## src/rtl/ddr3_mem_pkg.sv

```systemverilog
// ---------------------------------------------------------------------------
// ddr3_mem_pkg
// Shared types for the CPU-side DDR3 request scheduler: the queued request
// record, the scheduler state encoding and the default queue / burst sizes.
// ---------------------------------------------------------------------------
package ddr3_mem_pkg;

    localparam int DEPTH_DEF     = 4;   // request queue entries
    localparam int BURST_CYC_DEF = 4;   // controller data cycles per access

    typedef struct packed {
        logic        cmd;     // 1 = read, 0 = write
        logic [2:0]  ba;
        logic [14:0] row;
        logic [9:0]  col;
        logic [63:0] wdata;
    } ddr3_req_t;

    typedef enum logic [1:0] {
        S_IDLE,
        S_ISSUE,
        S_WAIT_RD,
        S_WAIT_WR
    } sched_state_t;

endpackage

```

## src/rtl/ddr3_cpu_req_sched_if.sv

```systemverilog
// ---------------------------------------------------------------------------
// ddr3_cpu_req_sched_if
// Bundles the CPU request port, the controller command/data port and the
// read-response port of the scheduler.
//   slave  : scheduler view (takes CPU requests, drives the controller)
//   master : environment view (CPU + controller model)
// ---------------------------------------------------------------------------
interface ddr3_cpu_req_sched_if;

    // CPU request side
    logic        req_valid;
    logic        req_ready;
    logic        req_cmd;
    logic [2:0]  req_ba;
    logic [14:0] req_row;
    logic [9:0]  req_col;
    logic [63:0] req_wdata;

    // controller side
    logic        cmd_rdy;
    logic        addr_valid;
    logic        cmd;
    logic [2:0]  ba;
    logic [14:0] addr;
    logic [9:0]  col;
    logic [63:0] wr_data;
    logic [63:0] rd_data_in;

    // read response
    logic        rsp_valid;
    logic [63:0] rsp_data;

    modport slave (
        input  req_valid, req_cmd, req_ba, req_row, req_col, req_wdata,
        input  cmd_rdy, rd_data_in,
        output req_ready, addr_valid, cmd, ba, addr, col, wr_data,
        output rsp_valid, rsp_data
    );

    modport master (
        output req_valid, req_cmd, req_ba, req_row, req_col, req_wdata,
        output cmd_rdy, rd_data_in,
        input  req_ready, addr_valid, cmd, ba, addr, col, wr_data,
        input  rsp_valid, rsp_data
    );

endinterface

```

## src/rtl/ddr3_req_fifo.sv

```systemverilog
// ---------------------------------------------------------------------------
// ddr3_req_fifo
// DEPTH-entry FIFO of CPU requests. No bypass in either direction: a pushed
// entry reaches the head one cycle later, and a full queue refuses a push
// even when the head is popped in the same cycle.
//   clk_i, rst_i  : clock, synchronous active-high reset
//   push_i        : push request (accepted only while ready_o)
//   push_data_i   : request to store
//   pop_i         : remove head entry (ignored when empty)
//   head_o        : oldest entry
//   count_o       : number of stored entries
//   ready_o       : count_o < DEPTH
// ---------------------------------------------------------------------------
module ddr3_req_fifo
    import ddr3_mem_pkg::*;
#(
    parameter  int DEPTH = DEPTH_DEF,
    localparam int PW    = (DEPTH > 1) ? $clog2(DEPTH) : 1,
    localparam int CW    = $clog2(DEPTH + 1)
) (
    input  logic          clk_i,
    input  logic          rst_i,
    input  logic          push_i,
    input  ddr3_req_t     push_data_i,
    input  logic          pop_i,
    output ddr3_req_t     head_o,
    output logic [CW-1:0] count_o,
    output logic          ready_o
);

    ddr3_req_t     mem_q [DEPTH];
    logic [PW-1:0] wr_ptr_q, wr_ptr_d;
    logic [PW-1:0] rd_ptr_q, rd_ptr_d;
    logic [CW-1:0] count_q, count_d;
    logic          push_ok;
    logic          pop_ok;

    // Pointers wrap explicitly so DEPTH need not be a power of two.
    function automatic logic [PW-1:0] ptr_inc(input logic [PW-1:0] p);
        return (p == PW'(DEPTH - 1)) ? '0 : p + 1'b1;
    endfunction

    assign ready_o = (count_q < CW'(DEPTH));
    assign push_ok = push_i && ready_o;
    assign pop_ok  = pop_i && (count_q != '0);
    assign head_o  = mem_q[rd_ptr_q];
    assign count_o = count_q;

    always_comb begin
        wr_ptr_d = wr_ptr_q;
        rd_ptr_d = rd_ptr_q;
        count_d  = count_q;
        if (push_ok) wr_ptr_d = ptr_inc(wr_ptr_q);
        if (pop_ok)  rd_ptr_d = ptr_inc(rd_ptr_q);
        case ({push_ok, pop_ok})
            2'b10:   count_d = count_q + 1'b1;
            2'b01:   count_d = count_q - 1'b1;
            default: count_d = count_q;
        endcase
    end

    always_ff @(posedge clk_i) begin
        if (rst_i) begin
            wr_ptr_q <= '0;
            rd_ptr_q <= '0;
            count_q  <= '0;
        end else begin
            wr_ptr_q <= wr_ptr_d;
            rd_ptr_q <= rd_ptr_d;
            count_q  <= count_d;
        end
    end

    // Storage is only ever read at valid entries, so it carries no reset.
    always_ff @(posedge clk_i) begin
        if (push_ok) mem_q[wr_ptr_q] <= push_data_i;
    end

endmodule

```

## src/rtl/ddr3_cpu_req_sched.sv

```systemverilog
// ---------------------------------------------------------------------------
// ddr3_cpu_req_sched
// Queues CPU read/write requests and issues them one at a time to a DDR3
// controller, then waits out the BURST_CYC data cycles before the next issue.
// Reads return the controller data on a one-cycle rsp_valid strobe.
//   cpu_clk : sole clock
//   reset   : synchronous active-high reset, discards all queued/in-flight work
//   bus     : CPU request, controller command/data and response signals
//
//   state     | meaning
//   ----------+---------------------------------------------------------
//   S_IDLE    | queue empty, nothing in flight
//   S_ISSUE   | head entry presented with addr_valid, waiting for cmd_rdy
//   S_WAIT_RD | read burst in progress, response strobed in last cycle
//   S_WAIT_WR | write burst in progress, wr_data held stable
// ---------------------------------------------------------------------------
module ddr3_cpu_req_sched
    import ddr3_mem_pkg::*;
#(
    parameter int DEPTH     = DEPTH_DEF,
    parameter int BURST_CYC = BURST_CYC_DEF
) (
    input  logic                 cpu_clk,
    input  logic                 reset,
    ddr3_cpu_req_sched_if.slave  bus
);

    localparam int CW     = $clog2(DEPTH + 1);
    localparam int BW     = (BURST_CYC > 1) ? $clog2(BURST_CYC) : 1;
    localparam int RSP_AT = (BURST_CYC > 1) ? BURST_CYC - 2 : 0;

    ddr3_req_t     push_req;
    ddr3_req_t     head;
    logic [CW-1:0] count;
    logic          pop;

    sched_state_t  state_q;
    logic [BW-1:0] burst_q;
    ddr3_req_t     issue_q;
    logic          addr_valid_q;
    logic          rsp_valid_q;
    logic [63:0]   rsp_data_q;

    logic          burst_last;
    logic          rsp_due;

    assign push_req = {bus.req_cmd, bus.req_ba, bus.req_row, bus.req_col, bus.req_wdata};

    // addr_valid is only high in S_ISSUE, so the handshake pops the head.
    assign pop = (state_q == S_ISSUE) && bus.cmd_rdy;

    ddr3_req_fifo #(
        .DEPTH (DEPTH)
    ) u_fifo (
        .clk_i       (cpu_clk),
        .rst_i       (reset),
        .push_i      (bus.req_valid),
        .push_data_i (push_req),
        .pop_i       (pop),
        .head_o      (head),
        .count_o     (count),
        .ready_o     (bus.req_ready)
    );

    assign burst_last = (burst_q == BW'(BURST_CYC - 1));
    // The response register loads one edge early so that rsp_valid is
    // visible during the final burst cycle rather than after it.
    assign rsp_due    = (BURST_CYC > 1) && (burst_q == BW'(RSP_AT));

    always_ff @(posedge cpu_clk) begin
        if (reset) begin
            state_q      <= S_IDLE;
            burst_q      <= '0;
            issue_q      <= '0;
            addr_valid_q <= 1'b0;
            rsp_valid_q  <= 1'b0;
            rsp_data_q   <= '0;
        end else begin
            rsp_valid_q <= 1'b0;
            case (state_q)
                S_IDLE: begin
                    if (count != '0) begin
                        state_q      <= S_ISSUE;
                        addr_valid_q <= 1'b1;
                        issue_q      <= head;
                    end
                end
                S_ISSUE: begin
                    if (bus.cmd_rdy) begin
                        addr_valid_q <= 1'b0;
                        burst_q      <= '0;
                        state_q      <= issue_q.cmd ? S_WAIT_RD : S_WAIT_WR;
                        if (issue_q.cmd && (BURST_CYC == 1)) begin
                            rsp_valid_q <= 1'b1;
                            rsp_data_q  <= bus.rd_data_in;
                        end
                    end
                end
                S_WAIT_RD, S_WAIT_WR: begin
                    burst_q <= burst_q + 1'b1;
                    if ((state_q == S_WAIT_RD) && rsp_due) begin
                        rsp_valid_q <= 1'b1;
                        rsp_data_q  <= bus.rd_data_in;
                    end
                    if (burst_last) begin
                        if (count != '0) begin
                            state_q      <= S_ISSUE;
                            addr_valid_q <= 1'b1;
                            issue_q      <= head;
                        end else begin
                            state_q <= S_IDLE;
                        end
                    end
                end
                default: state_q <= S_IDLE;
            endcase
        end
    end

    assign bus.addr_valid = addr_valid_q;
    assign bus.cmd        = issue_q.cmd;
    assign bus.ba         = issue_q.ba;
    assign bus.addr       = issue_q.row;
    assign bus.col        = issue_q.col;
    assign bus.wr_data    = issue_q.wdata;
    assign bus.rsp_valid  = rsp_valid_q;
    assign bus.rsp_data   = rsp_data_q;

endmodule

```

## src/flat_wrapper.sv

```systemverilog
// flat-port wrapper written by rule: the top's interface ports become plain ports
module ddr3_cpu_req_sched_flat import ddr3_mem_pkg::*;
#(
    parameter int DEPTH     = DEPTH_DEF,
    parameter int BURST_CYC = BURST_CYC_DEF
)
  (cpu_clk, reset, bus_req_valid, bus_req_cmd, bus_req_ba, bus_req_row, bus_req_col, bus_req_wdata, bus_cmd_rdy, bus_rd_data_in, bus_req_ready, bus_addr_valid, bus_cmd, bus_ba, bus_addr, bus_col, bus_wr_data, bus_rsp_valid, bus_rsp_data);
  ddr3_cpu_req_sched_if bus_i ();
  input  logic cpu_clk;
  input  logic reset;
  input wire logic [$bits(bus_i.req_valid)-1:0] bus_req_valid;
  input wire logic [$bits(bus_i.req_cmd)-1:0] bus_req_cmd;
  input wire logic [$bits(bus_i.req_ba)-1:0] bus_req_ba;
  input wire logic [$bits(bus_i.req_row)-1:0] bus_req_row;
  input wire logic [$bits(bus_i.req_col)-1:0] bus_req_col;
  input wire logic [$bits(bus_i.req_wdata)-1:0] bus_req_wdata;
  input wire logic [$bits(bus_i.cmd_rdy)-1:0] bus_cmd_rdy;
  input wire logic [$bits(bus_i.rd_data_in)-1:0] bus_rd_data_in;
  output wire logic [$bits(bus_i.req_ready)-1:0] bus_req_ready;
  output wire logic [$bits(bus_i.addr_valid)-1:0] bus_addr_valid;
  output wire logic [$bits(bus_i.cmd)-1:0] bus_cmd;
  output wire logic [$bits(bus_i.ba)-1:0] bus_ba;
  output wire logic [$bits(bus_i.addr)-1:0] bus_addr;
  output wire logic [$bits(bus_i.col)-1:0] bus_col;
  output wire logic [$bits(bus_i.wr_data)-1:0] bus_wr_data;
  output wire logic [$bits(bus_i.rsp_valid)-1:0] bus_rsp_valid;
  output wire logic [$bits(bus_i.rsp_data)-1:0] bus_rsp_data;
  assign bus_i.req_valid = bus_req_valid;
  assign bus_i.req_cmd = bus_req_cmd;
  assign bus_i.req_ba = bus_req_ba;
  assign bus_i.req_row = bus_req_row;
  assign bus_i.req_col = bus_req_col;
  assign bus_i.req_wdata = bus_req_wdata;
  assign bus_i.cmd_rdy = bus_cmd_rdy;
  assign bus_i.rd_data_in = bus_rd_data_in;
  assign bus_req_ready = bus_i.req_ready;
  assign bus_addr_valid = bus_i.addr_valid;
  assign bus_cmd = bus_i.cmd;
  assign bus_ba = bus_i.ba;
  assign bus_addr = bus_i.addr;
  assign bus_col = bus_i.col;
  assign bus_wr_data = bus_i.wr_data;
  assign bus_rsp_valid = bus_i.rsp_valid;
  assign bus_rsp_data = bus_i.rsp_data;
  ddr3_cpu_req_sched #(.DEPTH(DEPTH), .BURST_CYC(BURST_CYC)) u_core (.cpu_clk(cpu_clk), .reset(reset), .bus(bus_i));
endmodule
```

## config.mk

```make
export PLATFORM = asap7
export DESIGN_NAME = ddr3_cpu_req_sched_flat
export DESIGN_NICKNAME = d
export VERILOG_FILES = /design/src/rtl/ddr3_mem_pkg.sv /design/src/rtl/ddr3_cpu_req_sched_if.sv /design/src/rtl/ddr3_req_fifo.sv /design/src/rtl/ddr3_cpu_req_sched.sv /design/src/flat_wrapper.sv
export SDC_FILE = /design/constraint.sdc
export NUM_CORES = 1
export LEC_CHECK = 0
export BUFFER_PORTS_ARGS = -buffer_cell BUFx4_ASAP7_75t_R
export CORE_MARGIN = 1.2
export CORE_UTILIZATION = 40
export CORNER = BC
export CTS_CLUSTER_SIZE = 40
export DETAILED_ROUTE_END_ITERATION = 8
export GPL_TIMING_DRIVEN = 0
export HOLD_SLACK_MARGIN = 6.0
export MAX_ROUTING_LAYER = M5
export PLACE_DENSITY = 0.61
export SYNTH_ARGS = -nofsm -noshare
export SYNTH_HDL_FRONTEND = slang
export SYNTH_SLANG_ARGS = --single-unit
```

## constraint.sdc

```tcl
# times in ps, capacitances in fF
create_clock -name cpu_clk -period 230 [get_ports cpu_clk]
set_input_delay 11.5 -clock cpu_clk [delete_from_list [all_inputs] [get_ports cpu_clk]]
set_output_delay 11.5 -clock cpu_clk [all_outputs]
set_load 1 [all_outputs]
```

==> run_results.csv, run 1 <==
group,metric,value,unit
clock_tree,cts_sinks,544,
synth,synthCells,2598,
synth,syn_nets,2759,
sta,worst_slack,0.594,ps
synth,synth_top_cell_area_share,0.476,
cells_and_area,area_growth,33.4,%
cells_and_area,final_cell_area,445,um^2
sta,finalMaxSlewViolations,0,
synth,synth_seq_cells,544,
drt,drt_first_iter_violations,494,
synth,synthesis.area,333,um^2
clock_tree,root_buffer,"BUFx8",
sta,final_hold_viol_count,0,
synth,yosysSeqAreaShare,0.476,
global_route,grt_pass1_wl,13700,um
synth,synthTopCellsByArea,"DFFHQNx1 48%, OA211x2 12%, AO21x1 9.8%, NOR2x1 7.4%, NAND2x1 6.7%",
floorplanning,coreArea,824,um^2
min_path,min_from,"bus_req_row[10]",
placement,io_buffers,320,
placement,post-dp-hpwl,6340,um
floorplanning,die_area,978,um^2
setup_path,cp.arrival,301,ps
setup_path,cp-end-kind,"flop",
global_route,grt_max_degree,26,
pwr,pwr_density_cell,28700,nW/um^2
synth,avgSynthCellArea,0.128,um^2
clock_tree,cts_max_level,1,
drt,wl,9460,um
placement,place_inst,3184,
sta,clock-skew-final,8.07,ps
sta,max_freq,4360,MHz
floorplanning,die_h,31.3,um
drt,drc,0,
min_path,worstHoldPathType,"input port to flop",
sta,tns,0,ps
run,cap_violations,0,
floorplanning,die_x,31.3,um
placement,gp_congestion,0.635,
clock_tree,cts.path.max_buffers,3,
setup_path,setup.worst_path.start,"u_core.u_fifo.count_o[2]",
drt,drt_first_pass_iters,4,
synth,synth_cell_types,25,
drt,wl_per_cell,2.34,um
drt,num_vias,27800,
clock_tree,path_clk_slew,14,ps
synth,yosys.area.top_type,"DFFHQNx1",
cells_and_area,antennaDiodeCount,0,
drt,vias_per_cell,6.88,
floorplanning,ios,321,
cells_and_area,fin_nets,3914,
setup_path,r2r_start,"u_core.u_fifo.count_o[2]",
clock_tree,clk_latency,77,ps
sta,setup_violations,0,
clock_tree,post_cts.repair.setup_buffers,0,
synth,synth_warnings,1,
sta,min_period_over_period,0.997,
global_route,grt_pass1_vias,25300,
sta,slew_headroom,0.796,
cells_and_area,stdcell_count,4040,
floorplanning,rows,106,
sta,period_needed,229,ps
sta,worst_pin_slew,65.4,ps
setup_path,critPathRequiredTime,301,ps
global_route,grt_overflow_total,0,
clock_tree,cts_buffers,29,
pwr,ir_worst_vdd,10400,uV
synth,yosysMostFrequentCell,"DFFHQNx1",
drt,ant_nets,0,
setup_path,crit_fanout,10,
pwr,leakagePower,281,nW
clock_tree,cts_tree,"done",
floorplanning,initial_utilization,0.405,
synth,synthTopCellsByCount,"544 x DFFHQNx1, 374 x AO21x1, 355 x INVx1, 346 x OA211x2, 283 x NOR2x1",
cells_and_area,drive_gt1_frac,0.466,
placement,post-place-ws,1.76,ps
setup_path,cp-start-kind,"flop",
synth,synth_flop_cell,"DFFHQNx1",
placement,dpl_cell_area,374,um^2
synth,synthArstFlopShare,0,
outcome,status,"completed",
setup_path,crit_type,"flop to flop",
global_route,grt.total_usage,0.142,
-- state kept, by name, summed over array words and instances (netlist names), named ones only --
register,count
u_core.u_fifo.count_o,3
u_core.bus.wr_data,64
u_core.burst_q,2
u_core.bus.col,10
u_core.u_fifo.rd_ptr_q,2
u_core.bus.cmd,1
u_core.bus.addr_valid,1
u_core.u_fifo.mem_q,372
u_core.u_fifo.wr_ptr_q,2
u_core.bus.rsp_valid,1
u_core.bus.addr,15
u_core.bus.rsp_data,64
u_core.bus.ba,3
u_core.state_q,2
-- cells by family (layout without fill, tap and decap cells) --
family,count (synthesis),in the layout,synth area share
flops,544,544,0.476
buf+inv,573,1749,0.0988
simple gates,744,744,0.200
xor+xnor,5,5,0.00241
compound gates,732,732,0.223
-- path summary, 6_finish.rpt --
check                                                   to  slack [ps]  cells after the start
worst min register to register  u_core.u_fifo.mem_q[3][23]          45                      2
worst max register to register  u_core.u_fifo.mem_q[0][71]         0.6                      7
worst min-delay path            u_core.u_fifo.mem_q[0][84]          10                      6
worst max-delay path            u_core.u_fifo.mem_q[0][71]         0.6                      7
-- power breakdown --
part / leakage, nW / switching (W) / total [W] / internal, W
combinational: 183 / 0.00160 / 0.00386 / 0.00226
sequential: 86.3 / 0.000679 / 0.00619 / 0.00551
clock: 11.7 / 0.00130 / 0.00271 / 0.00140
total: 281 / 0.00358 / 0.0128 / 0.00918
-- final cells by class --
class	count	area (um^2)
sequential	544	159
buffer	218	17.5
inverter	355	15.5
timing repair buffer	1124	91.3
fill	4044	379
clock inverter	8	0.948
multi-input combinational	1481	142
tap	266	7.76
clock buffer	44	11.4
-- per-layer routing --
| metal | wire, um | GRT usage |
|---|---|---|
| M2 | 3670 | 0.251 |
| M3 | 4680 | 0.233 |
| M4 | 767 | 0.0244 |
| M5 | 339 | 0.0205 |
| M6 | 0 | - |
| M7 | 0 | - |
-- metrics by stage --
step / total power (W) / utilization / hold slack, ps
3_5_place_dp: 0.00983 / 0.454 / 29.1
4_1_cts: 0.0127 / 0.526 / -25.2
3_3_place_gp: 0.00978 / 0.454 / 28.6
6_report: 0.0128 / 0.540 / 9.73
2_1_floorplan: 0.00906 / - / 6.23
5_1_grt: 0.0131 / 0.540 / 6.75
-- repair_timing --
| action | 4_1_cts | 5_1_grt |
|---|---|---|
| pin swaps | 0 | 0 |
| resized for setup | 2 | 7 |
| endpoints found under the setup margin | 6 | 77 |
| endpoints found under the hold margin | 449 | 63 |
| hold buffers | 650 | 154 |
-- worst max-delay path, cell delays in order, from the launching register on --
cell	delay, ps
DFFHQNx2	52
AND2x4	23
AND3x1	19
BUFx2	22
BUFx3	26
BUFx2	37
NOR2x1	12
AO21x1	17
-- cells in the final DEF (no fill, tap or decap), types with 3 or more instances in the layout --
cell         n
BUFx16f     26
AOI21x1      3
OA21x2       5
INVx1      355
XNOR2x2      4
BUFx2     1000
BUFx4      320
NAND2x1    254
DFFHQNx1   542
AND2x2       5
INVx3        4
BUFx12f      7
OA211x2    346
AND4x1      93
BUFx8        3
BUFx4f       9
BUFx3       16
NOR2x1     283
AO21x1     374
AND3x1       7
OR3x1       97
Power figures use the tool's default switching activity.
==> inputs of run 2 (changes only) <==
--- a/config.mk
+++ b/config.mk
@@ -9,12 +9,15 @@
 export CORE_MARGIN = 1.2
 export CORE_UTILIZATION = 40
 export CORNER = BC
+export CTS_BUF_LIST = BUFx4_ASAP7_75t_R BUFx8_ASAP7_75t_R BUFx16f_ASAP7_75t_R
 export CTS_CLUSTER_SIZE = 40
 export DETAILED_ROUTE_END_ITERATION = 8
 export GPL_TIMING_DRIVEN = 0
 export HOLD_SLACK_MARGIN = 6.0
 export MAX_ROUTING_LAYER = M5
 export PLACE_DENSITY = 0.61
+export SETUP_SLACK_MARGIN = 50.0
+export SKIP_LAST_GASP = 1
 export SYNTH_ARGS = -nofsm -noshare
 export SYNTH_HDL_FRONTEND = slang
 export SYNTH_SLANG_ARGS = --single-unit
==> run 2 against run 1 <==
Compared with the run above: clock skew rose by 0.40 ps; die area did not move; hold slack improved by 0.26 ps; global-route usage rose by 0.45 points; cell count rose by 1.9%; register-to-register slack improved by 22 ps; largest cell class unchanged; highest routed layer unchanged.
==> run_results.csv, run 2 (synthesis results as in run 1) <==
group,metric,value,unit
setup_path,cp-start-kind,"flop",
sta,slew_headroom,0.809,
pwr,power,0.0132,W
cells_and_area,fin_nets,3990,
drt,m4WireLength,821,um
run,cap_violations,0,
floorplanning,initial_utilization,0.405,
setup_path,crit_type,"flop to flop",
clock_tree,cts.path.max_buffers,3,
cells_and_area,largest_reg_flops,372,
setup_path,cpMaxStageDelayCell,"DFFHQNx1",
pwr,pwr_density_cell,27800,nW/um^2
drt,top_layer_used,"M5",
setup_path,setup.worst_path.start,"u_core.state_q[1]",
clock_tree,cts_sinks,544,
drt,drt_first_iter_violations,561,
drt,wl_per_cell,2.44,um
cells_and_area,area_growth,42.7,%
setup_path,cp.depth,7,
cells_and_area,finish.utilization,0.577,
pwr,ir_worst_vdd,12600,uV
sta,setup_violations,0,
clock_tree,cts_tree,"done",
setup_path,crit_chain,"BUFx6f > OR3x2 > AO21x2 > BUFx12f > BUFx12f > OR3x1 > OA211x2",
setup_path,cp.arrival,280,ps
drt,wl_m2,3800,um
cells_and_area,drive_gt1_frac,0.509,
drt,vias_per_cell,7.00,
global_route,grt_pass1_wl,14100,um
setup_path,r2r_start,"u_core.state_q[1]",
clock_tree,path_clk_slew,21,ps
setup_path,cp-end-kind,"flop",
floorplanning,die_x,31.3,um
setup_path,crit_fanout,10,
placement,gp_congestion,0.619,
setup_path,reg2reg_to,"u_core.bus.wr_data[60]",
sta,worst_pin_slew,61.1,ps
sta,rsz0062_at_grt,"true",
drt,wl,10100,um
sta,whs,10.0,ps
setup_path,r2r_cells,7,
clock_tree,clk_latency,80,ps
cells_and_area,layout_common_cells,"873 x BUFx2, 540 x DFFHQNx1, 374 x AO21x1",
drt,m3_length,5030,um
floorplanning,coreArea,824,um^2
floorplanning,ios,321,
clock_tree,cts_max_level,1,
pwr,leakagePower,325,nW
drt,ant_nets,0,
drt,drt_first_pass_iters,4,
setup_path,r2r_slack,22,ps
cells_and_area,layout_commonest_cell,"BUFx2",
cells_and_area,antennaDiodeCount,0,
clock_tree,root_buffer,"BUFx8",
global_route,grt_pass1_vias,25700,
placement,dpl_cell_area,374,um^2
floorplanning,die_h,31.3,um
sta,max_freq,4810,MHz
outcome,status,"completed",
sta,final_hold_viol_count,0,
sta,finalMaxSlewViolations,0,
sta,min_period_over_period,0.904,
placement,io_buffers,320,
min_path,worstHoldPathType,"input port to flop",
setup_path,critPathRequiredTime,302,ps
setup_path,critPathBufInv,3,
cells_and_area,top_register,"u_core.u_fifo.mem_q",
global_route,grt_max_degree,24,
setup_path,endpoint,"u_core.bus.wr_data[60]",
drt,num_vias,28800,
setup_path,cp_top_family,"compound AO/OA/AOI/OAI gates",
placement,post-dp-hpwl,6340,um
min_path,min_path_cells,7,
global_route,grt.total_usage,0.147,
drt,drc,0,
sta,tns,0,ps
floorplanning,die_area,978,um^2
setup_path,slowest_delay,39,ps
floorplanning,rows,106,
clock_tree,cts_buffers,30,
setup_path,crit_top_cell,"BUFx12f",
sta,period_needed,208,ps
sta,clock-skew-final,8.47,ps
global_route,grt_overflow_total,0,
cells_and_area,final_cell_area,476,um^2
## run 2: cell count changes in the layout (fill, tap and decap cells not counted), moves of 6 or more
cell,delta
NOR2x1,-72
BUFx12f,+64
NAND2x1,-47
BUFx6f,+53
BUFx2,-127
NOR2x2,+72
INVx2,+6
BUFx8,+6
NAND2x2,+47
BUFx3,+59
BUFx4f,+10
BUFx16f,+6
BUFx4,+9
## run 2: final cells by class
type                       instances  area, um^2
multi-input combinational       1481         149
fill                            3963         348
clock inverter                     7       0.496
clock buffer                      45        12.2
inverter                         355        15.6
timing repair buffer            1199         104
tap                              266        7.76
sequential                       544         159
buffer                           218        28.2
## run 2: how the worst min path moves through the flow
| stage | startpoint | endpoint | slack, ps |
|---|---|---|---|
| 3_5_place_dp | reset | u_core.u_fifo.count_o[1] | 29 |
| 2_1_floorplan | reset | u_core.u_fifo.count_o[1] | 6 |
| 5_1_grt | bus_req_wdata[2] | u_core.u_fifo.mem_q[0][2] | 6 |
| 6_report | bus_req_wdata[32] | u_core.u_fifo.mem_q[2][32] | 10 |
| 3_3_place_gp | reset | u_core.u_fifo.count_o[1] | 30 |
| 4_1_cts | bus_rd_data_in[14] | u_core.bus.rsp_data[14] | -22 |
## run 2: power breakdown
part,internal (W),leakage [nW],switching [W]
sequential,0.00551,86.4,0.000739
clock,0.00151,12.4,0.00129
combinational,0.00251,226,0.00168
total,0.00953,325,0.00371
## run 2: routing by layer
| layer | vias up | track usage |
|---|---|---|
| M1 | 11100 | - |
| M2 | 15700 | 0.260 |
| M3 | 1712 | 0.242 |
| M4 | 340 | 0.0189 |
| M5 | 0 | 0.0232 |
| M6 | 0 | - |
| M7 | - | - |
## run 2: what timing repair did
| item | in CTS | in global routing |
|---|---|---|
| setup endpoints to repair | 490 | 472 |
| hold endpoints to repair | 447 | 46 |
| pin swaps | 26 | 36 |
| setup buffers | 18 | 25 |
| hold buffers | 656 | 138 |
| gates cloned | 18 | 24 |
| resized for setup | 262 | 269 |
## run 2: per-stage QoR
stage,worst slack (ps),instances
2_1_floorplan,42.5,2598
3_3_place_gp,7.88,3184
3_5_place_dp,6.63,3184
4_1_cts,26.6,3928
5_1_grt,19.0,4115
6_report,22.1,4115
## run 2: tightest hold or removal path, delay by kind of cell
kind,cells,cell delay [ps]
AOI/OAI and AO/OA,1,15
buffers and inverters,6,79
==> inputs of run 3 (changes only) <==
--- a/config.mk
+++ b/config.mk
@@ -6,7 +6,6 @@
 export NUM_CORES = 1
 export LEC_CHECK = 0
 export BUFFER_PORTS_ARGS = -buffer_cell BUFx4_ASAP7_75t_R
-export CORE_MARGIN = 1.2
 export CORE_UTILIZATION = 40
 export CORNER = BC
 export CTS_BUF_LIST = BUFx4_ASAP7_75t_R BUFx8_ASAP7_75t_R BUFx16f_ASAP7_75t_R
@@ -21,3 +20,4 @@
 export SYNTH_ARGS = -nofsm -noshare
 export SYNTH_HDL_FRONTEND = slang
 export SYNTH_SLANG_ARGS = --single-unit
+export TNS_END_PERCENT = 1
==> constraint.sdc (replaced) <==
# times in ps, capacitances in fF
create_clock -name cpu_clk -period 251 [get_ports cpu_clk]
set_input_delay 12.55 -clock cpu_clk [delete_from_list [all_inputs] [get_ports cpu_clk]]
set_output_delay 12.55 -clock cpu_clk [all_outputs]
set_load 1 [all_outputs]
==> run 3 against run 2 <==
Compared with the run above: sequential share of layout area up 2.1 points; hold slack worse by 1.1 ps; via count down 2.5%; combinational power down 15%; critical path type unchanged; worst setup slack better by 18 ps; wire length down 6.4%; sequential power down 9.3%; final area down 5.8%; cell count down 1.7%; global-route usage down 0.27 points.
==> run_results.csv, run 3 (synthesis results as in run 1) <==
group,metric,value,unit
setup_path,slowest_delay,36,ps
cells_and_area,drive_gt1_frac,0.468,
clock_tree,cts_tree,"done",
clock_tree,cts_max_level,1,
min_path,min_to,"u_core.u_fifo.mem_q[1][67]",
min_path,worstHoldPathType,"input port to flop",
cells_and_area,area_growth,34.3,%
drt,wl,9410,um
drt,ant_nets,0,
setup_path,critPathRequiredTime,326,ps
pwr,p_seq_frac,0.482,
cells_and_area,final_cell_area,448,um^2
pwr,pwr_density_cell,26300,nW/um^2
drt,m4WireLength,736,um
placement,post-place-ws,19.9,ps
setup_path,crit_fanout,11,
drt,vias_per_cell,6.94,
pwr,p_sw_frac,0.279,
sta,final_hold_viol_count,0,
floorplanning,ios,321,
cells_and_area,layout_commonest_cell,"BUFx2",
cells_and_area,fin_nets,3921,
cells_and_area,layout_common_cells,"947 x BUFx2, 541 x DFFHQNx1, 374 x AO21x1",
drt,num_vias,28100,
sta,worst_pin_slew,59.5,ps
outcome,status,"completed",
setup_path,cp-start-kind,"flop",
cells_and_area,multi_input_area,142,um^2
pwr,power_switching,0.00328,W
setup_path,crit_chain,"BUFx2 > BUFx3 > BUFx2 > NAND2x1 > OA211x2 > OR3x1 > OA211x2",
clock_tree,cts_buffers,30,
global_route,grt.total_usage,0.144,
pwr,pwr-share-comb,0.304,
drt,wl_per_cell,2.33,um
clock_tree,clk_latency,79,ps
floorplanning,initial_utilization,0.404,
cells_and_area,fill_cells,4146,
clock_tree,path_clk_slew,27,ps
placement,post-dp-hpwl,6270,um
sta,finalMaxSlewViolations,0,
cells_and_area,seqCellArea,159,um^2
setup_path,crit_type,"flop to flop",
floorplanning,die_area,953,um^2
cells_and_area,antennaDiodeCount,0,
pwr,internal_power,0.00848,W
clock_tree,cts_sinks,544,
floorplanning,rows,106,
pwr,leakagePower,285,nW
setup_path,r2r_slack,40,ps
drt,wl_m2,3710,um
global_route,grt_max_degree,25,
min_path,min_path_cells,7,
setup_path,cp_top_family,"buffers and inverters",
setup_path,cp-end-kind,"flop",
setup_path,r2r_cells,7,
sta,rsz0062_at_grt,"true",
clock_tree,cts.path.max_buffers,3,
floorplanning,coreArea,825,um^2
clock_tree,root_buffer,"BUFx8",
sta,setup_violations,0,
global_route,grt_pass1_vias,25500,
setup_path,reg2reg_to,"u_core.bus.wr_data[46]",
pwr,ir_worst_vdd,11000,uV
setup_path,cpMaxStageDelayCell,"DFFHQNx1",
pwr,clkPwrFrac,0.215,
placement,io_buffers,320,
sta,tns,0,ps
drt,m3_length,4650,um
drt,drt_first_iter_violations,623,
sta,worst_slack,39.9,ps
sta,whs,8.88,ps
sta,slew_headroom,0.814,
sta,max_freq,4740,MHz
floorplanning,die_h,30.9,um
sta,clock-skew-final,10.2,ps
placement,dpl_cell_area,374,um^2
global_route,grt_pass1_wl,13700,um
drt,drt_first_pass_iters,4,
setup_path,cp.arrival,286,ps
sta,period_needed,211,ps
cells_and_area,top_register,"u_core.u_fifo.mem_q",
drt,drc,0,
global_route,grt_overflow_total,0,
cells_and_area,finish.utilization,0.543,
run,cap_violations,0,
sta,min_period_over_period,0.841,
placement,gp_congestion,0.636,
cells_and_area,largest_reg_flops,372,
min_path,min_from,"bus_req_col[3]",
setup_path,critPathBufInv,3,
floorplanning,die_x,30.9,um
## run 3: cell types whose count changed in the layout (fill, tap and decap cells not counted), moves of 2 or more
cell     change
BUFx4        -4
NOR2x1      +72
BUFx2       +74
BUFx12f     -63
NAND2x2     -47
BUFx3       -26
NOR2x2      -72
BUFx16f      -2
INVx1        +2
BUFx4f      -11
NAND2x1     +47
BUFx6f      -38
## run 3: metal layers
metal	share of wire	global-route usage
M2	0.39	0.261
M6	0	-
M7	0	-
M4	0.078	0.0215
M5	0.033	0.0212
M3	0.49	0.233
## run 3: metrics by stage
stage,total power (W),instances
2_1_floorplan,0.00830,2598
3_3_place_gp,0.00896,3184
3_5_place_dp,0.00900,3184
4_1_cts,0.0117,3894
5_1_grt,0.0121,4047
6_report,0.0118,4047
## run 3: cell type report
| type | instances | area share |
|---|---|---|
| inverters | 355 | 0.0347 |
| clock inverters | 9 | 0.00225 |
| repair buffers | 1130 | 0.206 |
| clock buffers | 44 | 0.0261 |
| flip-flops and latches | 544 | 0.354 |
| multi-input cells | 1481 | 0.317 |
| well taps | 266 | 0.0173 |
| plain buffers | 218 | 0.0428 |
## run 3: worst min-delay path: cells and delay by family
| family | cells | cell delay (ps) |
|---|---|---|
| compound gates | 1 | 15 |
| buf+inv | 6 | 78 |
## run 3: what timing repair did
item | 4_1_cts | 5_1_grt
setup buffers | 6 | 4
resized for setup | 82 | 11
hold buffers | 650 | 147
pin swaps | 4 | 3
gates cloned | 1 | 2
setup endpoints to repair | 408 | 398
endpoints found under the hold margin | 449 | 51
## run 3: power groups by stage
stage | clock network, W | registers, W | logic [W]
2_1_floorplan | 0 | 0.00573 | 0.00257
3_3_place_gp | 0 | 0.00577 | 0.00319
3_5_place_dp | 0 | 0.00578 | 0.00322
4_1_cts | 0.00254 | 0.00568 | 0.00349
5_1_grt | 0.00263 | 0.00572 | 0.00374
6_report | 0.00252 | 0.00567 | 0.00357
## run 3: worst max-delay path by stage
stage | end | cells past startpoint
floorplan | u_core.bus.rsp_data[0] | 6
global placement | u_core.u_fifo.mem_q[2][68] | 7
detailed placement | u_core.u_fifo.mem_q[2][75] | 7
CTS | u_core.bus.cmd | 7
global route | u_core.bus.wr_data[31] | 7
finish | u_core.bus.wr_data[46] | 7
